File: src/rtl/seq_pattern_detector.sv
// seq_pattern_detector: Moore serial pattern detector (KMP transitions) with saturating match counter.
module seq_pattern_detector #(
    parameter int                 PAT_LEN = 3,
    parameter logic [PAT_LEN-1:0] PATTERN = 3'b101,
    parameter bit                 OVERLAP = 1'b1,
    parameter int                 CNT_W   = 8
) (
    input  logic             clk,
    input  logic             Reset,
    input  logic             w,
    input  logic             en,
    input  logic             clear,
    output logic             z,
    output logic [CNT_W-1:0] match_cnt,
    output logic             cnt_sat
);
    localparam int SW = $clog2(PAT_LEN + 1);
    localparam logic [SW-1:0] MATCH = SW'(PAT_LEN);

    logic [SW-1:0]    state, nxt;
    logic [CNT_W-1:0] cnt_nxt;

    function automatic logic pat(input int i);
        return 1'(PATTERN >> (PAT_LEN - 1 - i));
    endfunction

    // Longest pattern prefix that is a suffix of (first k pattern bits, then b).
    function automatic logic [SW-1:0] step(input int k, input logic b);
        int   r;
        logic ok;
        logic s;
        r = 0;
        for (int j = 1; j <= PAT_LEN; j++) begin
            ok = (j <= k + 1);
            for (int t = 0; t < j; t++) begin
                s  = (k + 1 - j + t == k) ? b : pat(k + 1 - j + t);
                ok = ok && (s == pat(t));
            end
            if (ok) r = j;
        end
        return SW'(r);
    endfunction

    always_ff @(posedge clk) begin
        if (!Reset) begin
            state     <= '0;
            match_cnt <= '0;
            cnt_sat   <= 1'b0;
        end else begin
            state     <= nxt;
            match_cnt <= cnt_nxt;
            cnt_sat   <= &cnt_nxt;
        end
    end

    // Encodings above MATCH match no k and fall back to S0.
    always_comb begin
        nxt = state;
        if (en) begin
            nxt = '0;
            for (int k = 0; k <= PAT_LEN; k++)
                if (state == SW'(k)) nxt = step((k == PAT_LEN && !OVERLAP) ? 0 : k, w);
        end
    end

    always_comb begin
        z       = (state == MATCH);
        cnt_nxt = clear ? '0
                : (en && nxt == MATCH && !(&match_cnt)) ? match_cnt + CNT_W'(1)
                : match_cnt;
    end
endmodule

File: config.mk
export PLATFORM = ihp-sg13g2
export DESIGN_NAME = seq_pattern_detector
export DESIGN_NICKNAME = d
export VERILOG_FILES = /design/src/rtl/seq_pattern_detector.sv
export SDC_FILE = /design/constraint.sdc
export NUM_CORES = 1
export LEC_CHECK = 0
export ABC_AREA = 1
export BUFFER_PORTS_ARGS = -buffer_cell sg13g2_buf_2
export CORE_AREA = 20 20 83 86
export CTS_CLUSTER_DIAMETER = 100
export DETAILED_ROUTE_END_ITERATION = 10
export DIE_AREA = 0 0 103 106
export SKIP_LAST_GASP = 1
export SYNTH_ARGS = -nofsm -noshare
export SYNTH_HDL_FRONTEND = slang
export SYNTH_SLANG_ARGS = --single-unit
File: constraint.sdc
create_clock -name clk -period 1.37 [get_ports clk]
set_clock_uncertainty 0.15 [all_clocks]
set_input_delay 0.0685 -clock clk [delete_from_list [all_inputs] [get_ports clk]]
set_output_delay 0.0685 -clock clk [all_outputs]
set_load 0.005 [all_outputs]
==> impl_results.md, run 1 <==
* Status: finished, violations left
* Failing checks: negative setup slack
* Layout Cell Area excl Fill at 0.00161 mm^2
* Max-slew violations at 0
* CP max stage delay at 210 ps
* RD Place Congestion at 0.478
* First-pass GRT wire length at 3560 um
* Vias/cell at 4.81
* Yosys top cell area share at 0.472
* H-tree levels at 1
* Final wirelength at 2300 um
* FF+latch count, synth at 11
* Root Buffer: buf_2
* # diodes at 0
* Placed cell count at 109
* Synth area leader: dfrbpq_1
* All-Layer GR Usage at 0.0301
* Hold wc startpoint: w
* Total of max-cap violations at 0
* Share of cells above drive strength 1 at 0.313
* N_taps at 0
* Clock latency on the worst-skew pair at 160 ps
* Final ANT Viol Nets at 0
* Sequential element share of the synthesized area at 0.472
* Max-fanout violation count at 0
* Die ar. at 0.0109 mm^2
* Worst path cell trace: nand2_2, nor2_2, nand3_1, nand3_1, nand2_1, nor2_1, nand2_1, nor2_2, nand2_2, nor2_2
* Area Growth Syn to Fin at 41.3%
* Largest net degree at the start of global routing at 7
* Total grt overflow at 0
* Initial Utilization at 0.302
* Drt drc at 0
* Critical path fanouts, max at 5
* R2R setup slack at -4 ps
* Final Net Count at 137
* Type of element capturing the critical path: flip-flop
* Fmax at 0.728 GHz
* Vias at 630
* 1st-pass router iterations at 4
* Max IR drop VDD at 0.00196 V
* Clock Pin Slew Worst Setup and Hold Paths at 70 ps
* Min Tclk post-route at 1370 ps
* Fillers at 250
* Hold crit path type: in2reg
* Max_slew headroom at 0.917
* Number of global-route vias before repair at 590
* Fin cells at 131
* Avg Cell Area, Syn at 14.1 um^2
* CP max stage cell: dfrbpq_2
* DP Area at 0.00137 mm^2
* Critical Path Most Common Cell: nor2_2
* Area contributors post-synth: dfrbpq_1, nand2_1, inv_1, nor2_2, nor3_1
* Final setup margin at -3.62 ps
* Crit path kind: reg2reg
* Post-detailed-placement half-perimeter wirelength at 1780 um
* CP required at 1270 ps
* Die Ht at 106 um
* WHS Endpoint: match_cnt[7]
* Most common cell after layout, fill and taps aside: buf_2
* Gate Count Post-Synth at 81
* Initial antenna violation count at 0
* Clock Sinks at 11
* Worst hold stages at 6
* Final Cycle Share at 1.00
* Area of the core at 0.00377 mm^2
* Register area at 550 um^2
* PwrDens at 365 mW/mm^2
* CTS Buf Count at 3
* Yosys warns at 1
* Post-synth cell types at 18
* Die width at 103 um
* Multi-input gate area at 544 um^2
* IO buf count at 14
* Worst slew pin tran at 208 ps
* RR Endpoint: cnt_sat
* Worst r2r src: match_cnt[1]
* Post-synthesis instance area at 0.00114 mm^2
* Clk buf depth at 2
* Setup crit start kind: flip-flop
* I/O pin total at 15
* CTS tree: done
* Final setup viols at 1
* Wire per inst at 17.6 um
* R2R cell count at 10
* Worst EP arrival at 1270 ps
* Commonest cells after routing, fill and taps aside: buf_2, buf_1, inv_1
* DR iter-0 viols at 45
* Leakage at 0.139 uW
* Final hold violation count at 0
* Cell Rows at 16
==> cells in the mapped netlist, drive strengths merged <==
master,count
nand4,1
a21oi,4
inv,12
nand2,16
nor2,13
o21ai,2
tiehi,1
xnor2,1
dfrbpq,11
and2,1
nor2b,6
nand2b,1
nand3,4
nor3,8
==> logic make-up after synthesis <==
family | Yosys count | synth area share
buffers and inverters | 12 | 0.0572
other | 1 | 0.00636
and+or+nand+nor | 50 | 0.404
AOI/OAI and AO/OA | 6 | 0.0477
xor gates and xnor gates | 1 | 0.0127
DFF | 11 | 0.472
==> sequential cells by signal (all words and copies together) (netlist names) <==
| register | count |
|---|---|
| match_cnt | 8 |
| cnt_sat | 1 |
| state | 2 |
==> how the worst max path moves through the flow <==
stage | startpoint | depth (start not counted) | endpoint | slack, ps
2_1_floorplan | match_cnt[2] | 10 | cnt_sat | 190
4_1_cts | state[0] | 9 | cnt_sat | 20
3_3_place_gp | match_cnt[1] | 9 | cnt_sat | 80
3_5_place_dp | state[0] | 9 | cnt_sat | 50
5_1_grt | match_cnt[2] | 10 | cnt_sat | -100
6_report | match_cnt[1] | 10 | cnt_sat | -4
==> through the flow <==
| step | TNS, ps | hold slack [ps] | power [uW] | setup slack [ps] | util |
|---|---|---|---|---|---|
| after detailed placement | 0 | 72.5 | 471 | 45.7 | 0.363 |
| final | -3.62 | 131 | 588 | -3.62 | 0.427 |
| after global placement | 0 | 70.6 | 469 | 81.6 | 0.363 |
| after CTS | 0 | 38.8 | 593 | 18.5 | 0.398 |
| after floorplan | 0 | -22.8 | 460 | 188 | - |
| after global routing | -98.7 | 137 | 609 | -98.7 | 0.427 |
==> layout make-up <==
| class | count | share of cell area |
|---|---|---|
| Clock buffer | 3 | 0.0169 |
| Clock inverter | 1 | 0.00337 |
| Inverter | 12 | 0.0405 |
| Multi-Input combinational cell | 57 | 0.337 |
| Sequential cell | 11 | 0.341 |
| Tie cell | 11 | 0.0495 |
| Timing Repair Buffer | 36 | 0.211 |
==> critical path, delay by kind of cell, from the launching register on <==
family / cells / cell delay [ps]
flip-flops: 1 / 210
AND/OR/NAND/NOR: 10 / 900
==> timing repair <==
| item | in CTS | in global routing |
|---|---|---|
| gates resized for setup | 0 | 10 |
| endpoints found under the hold margin | 6 | 0 |
| setup buffers | 0 | 12 |
| hold buffers | 6 | 0 |
| setup endpoints to repair | 0 | 4 |
==> metal layers <==
layer	track usage	part of all wire	vias to the layer above	routed length, um
Metal5	0	0	-	0
Metal4	0	0.042	0	97
Metal3	0.0434	0.39	18	903
Metal1	-	-	351	-
Metal2	0.0828	0.56	261	1300
==> report_power, final <==
group          internal, uW  switching, uW  total (uW)
Clock                  46.0           65.9         112
Sequential              436           1.87         438
Combinational          19.9           18.3        38.2
Total                   502           86.1         588
Power figures use the tool's default switching activity.
==> run 2: changes to the inputs <==
Settings changed: CELL_PAD_IN_SITES_DETAIL_PLACEMENT from default to 1, CELL_PAD_IN_SITES_GLOBAL_PLACEMENT from default to 2, PLACE_DENSITY_LB_ADDON from default to 0.1.
==> run 2 against run 1 <==
  * The flow now finishes without violations
  * Total power up 1.2%
  * Sequential share of layout area up 1.5 points
  * Final cell count fell by 6.1%
  * Count of clock-buffer cells in the layout unchanged
  * Global-route usage up 0.38 points
  * First-iteration DRC count is 40% lower
  * Clock power up 9.8%
  * Critical path depth down 1
  * Via count fell by 5.2%
  * Maximum frequency grew 5.1%
  * Sequential power is essentially flat
  * Non-clock buffer count decreased by 8
==> impl_results.md, run 2 (synthesis results as in run 1) <==
* Type of element capturing the critical path: flip-flop
* Total power at 595 uW (+1.2%)
* Clock Sinks at 11 (unchanged)
* Area of the core at 0.00377 mm^2 (unchanged)
* Fmax at 0.765 GHz (+5.1%)
* Commonest cells after routing, fill and taps aside: buf_2, inv_1, tiehi
* Post-detailed-placement half-perimeter wirelength at 1950 um (+9.4%)
* Setup crit start: state[0]
* PwrDens at 387 mW/mm^2 (+6.2%)
* Worst slew pin tran at 251 ps (+42.9 ps)
* CP max stage cell: nand3_1
* Hold crit path type: in2reg
* IO buf count at 14 (unchanged)
* All-Layer GR Usage at 0.0338 (+0.00376)
* Clk buf depth at 2 (unchanged)
* Worst path top cell family by delay: simple AND/OR/NAND/NOR gates
* Die width at 103 um (unchanged)
* H-tree levels at 1 (unchanged)
* Crit path kind: reg2reg
* I/O pin total at 15 (unchanged)
* Highest metal used: Metal4
* First-pass GRT wire length at 3880 um (+9.1%)
* # diodes at 0 (unchanged)
* Setup_tns at 0 ps (+3.62 ps)
* Placed cell count at 110 (+0.92%)
* CTS Buf Count at 3 (unchanged)
* Worst r2r src: state[0]
* Unrepaired setup endpoints after global routing: yes
* Initial antenna violation count at 0 (unchanged)
* Drt drc at 0 (unchanged)
* Root Buffer: buf_2
* Metal2 Routed Length at 1460 um (+12%)
* CP required at 1280 ps (about the same)
* RD Place Congestion at 0.485 (+1.4%)
* Final setup viols at 0 (-1)
* Total of max-cap violations at 0 (unchanged)
* Number of flip-flops in the largest register at 8 (unchanged)
* Min Tclk post-route at 1310 ps (-67.2 ps)
* N_taps at 0 (unchanged)
* Worst path cell trace: nand2_2, nand2_2, nor2_2, nand3_1, nor3_2, nor2b_2, nor2_2, nand2_2, nor2_2
* Area Growth Syn to Fin at 34.7%
* Layout Cell Area excl Fill at 0.00154 mm^2 (-4.7%)
* Clock latency on the worst-skew pair at 180 ps (+20 ps)
* Vias/cell at 4.85 (+0.93%)
* Metal4 wire length at 23 um (-76%)
* Total grt overflow at 0 (unchanged)
* 1st-pass router iterations at 4 (unchanged)
* Initial Utilization at 0.302 (unchanged)
* Die ar. at 0.0109 mm^2 (unchanged)
* Cell Rows at 16 (unchanged)
* Max_slew headroom at 0.900 (-0.0171)
* Leakage at 0.132 uW (-4.8%)
* DP Area at 0.00138 mm^2 (+0.53%)
* Max IR drop VDD at 0.00217 V (+11%)
* Fillers at 288 (+15%)
* Final Cycle Share at 0.954 (-0.0491)
* Most common cell after layout, fill and taps aside: buf_2
* Vias at 597 (-5.2%)
* Largest net degree at the start of global routing at 7 (unchanged)
* Register area at 546 um^2 (-0.66%)
* Worst EP arrival at 1210 ps (-60 ps)
* CTS tree: done
* Max-slew violations at 0 (unchanged)
* Die Ht at 106 um (unchanged)
* Final hold violation count at 0 (unchanged)
* Setup crit start kind: flip-flop
* Final Net Count at 129 (-5.8%)
* R2R setup slack at 60 ps (+70 ps)
* CP max stage delay at 240 ps (+30 ps)
* Share of cells above drive strength 1 at 0.325 (+0.0122)
* Multi-input gate area at 548 um^2 (+0.67%)
* Clock Pin Slew Worst Setup and Hold Paths at 70 ps (about the same)
* Max-fanout violation count at 0 (unchanged)
* Critical path fanouts, max at 5 (unchanged)
* Number of global-route vias before repair at 651 (+10%)
* Final ANT Viol Nets at 0 (unchanged)
* DR iter-0 viols at 27 (-40%)
* Biggest registers after layout: match_cnt x8, state x2, cnt_sat x1
* Wire per inst at 20.4 um (+16%)
* CP Buf/Inv Count at 0 (unchanged)
* Final wirelength at 2510 um (+9.0%)
* Fin cells at 123 (-6.1%)
* Status: finished clean
* Largest Register: match_cnt
* Hold wc startpoint: en
* Wire length on Metal3 at 1030 um (+14%)
-- run 2: changes by cell type in the layout (fill, tap and decap cells not counted) --
cell / change
dfrbpq_2: -2
nor2_2: +1
nor2_1: -1
buf_1: -6
dfrbpq_1: +2
dlygate4sd3_1: -2
-- run 2: tightest hold or removal path: stages --
cell,delay (ps)
buf_2,80
nand2_2,60
nand2_2,40
a21oi_1,70
-- run 2: area by class of cell --
| cell class | count | share of cell area |
|---|---|---|
| inverter | 12 | 0.0425 |
| clock buffer | 3 | 0.0177 |
| tie | 11 | 0.0519 |
| clock inverter | 1 | 0.00354 |
| multi-input combinational | 57 | 0.357 |
| timing repair buffer | 28 | 0.172 |
| sequential | 11 | 0.355 |
-- run 2: what timing repair did --
action                                  4_1_cts  5_1_grt
endpoints found under the hold margin         6        0
hold buffers                                  4        0
setup buffers                                 0        5
endpoints found under the setup margin        0        3
gates resized for setup                       0        9
-- run 2: per-layer routing --
| metal | vias up | GRT usage |
|---|---|---|
| Metal1 | 335 | - |
| Metal4 | 0 | 0 |
| Metal3 | 2 | 0.0537 |
| Metal5 | - | 0 |
| Metal2 | 260 | 0.0864 |
-- run 2: path summary, 6_finish.rpt --
path | end | cells past startpoint
worst max-delay path | cnt_sat | 9
worst min-delay path | state[1] | 4
worst max register to register | cnt_sat | 9
worst min register to register | state[1] | 2
-- run 2: per-stage QoR --
stage,utilization,hold slack (ps),setup WS [ps]
floorplan,-,-22.8,188
global placement,0.365,77.7,67.8
detailed placement,0.365,84.8,82.1
CTS,0.391,13.9,38.8
global route,0.407,24.4,-45.1
finish,0.407,27.8,63.6
-- run 2: power by group --
| part | switching, uW | internal, uW |
|---|---|---|
| combinational | 19.1 | 16.6 |
| sequential | 2.06 | 435 |
| clock | 76.7 | 46.3 |
| total | 97.8 | 498 |
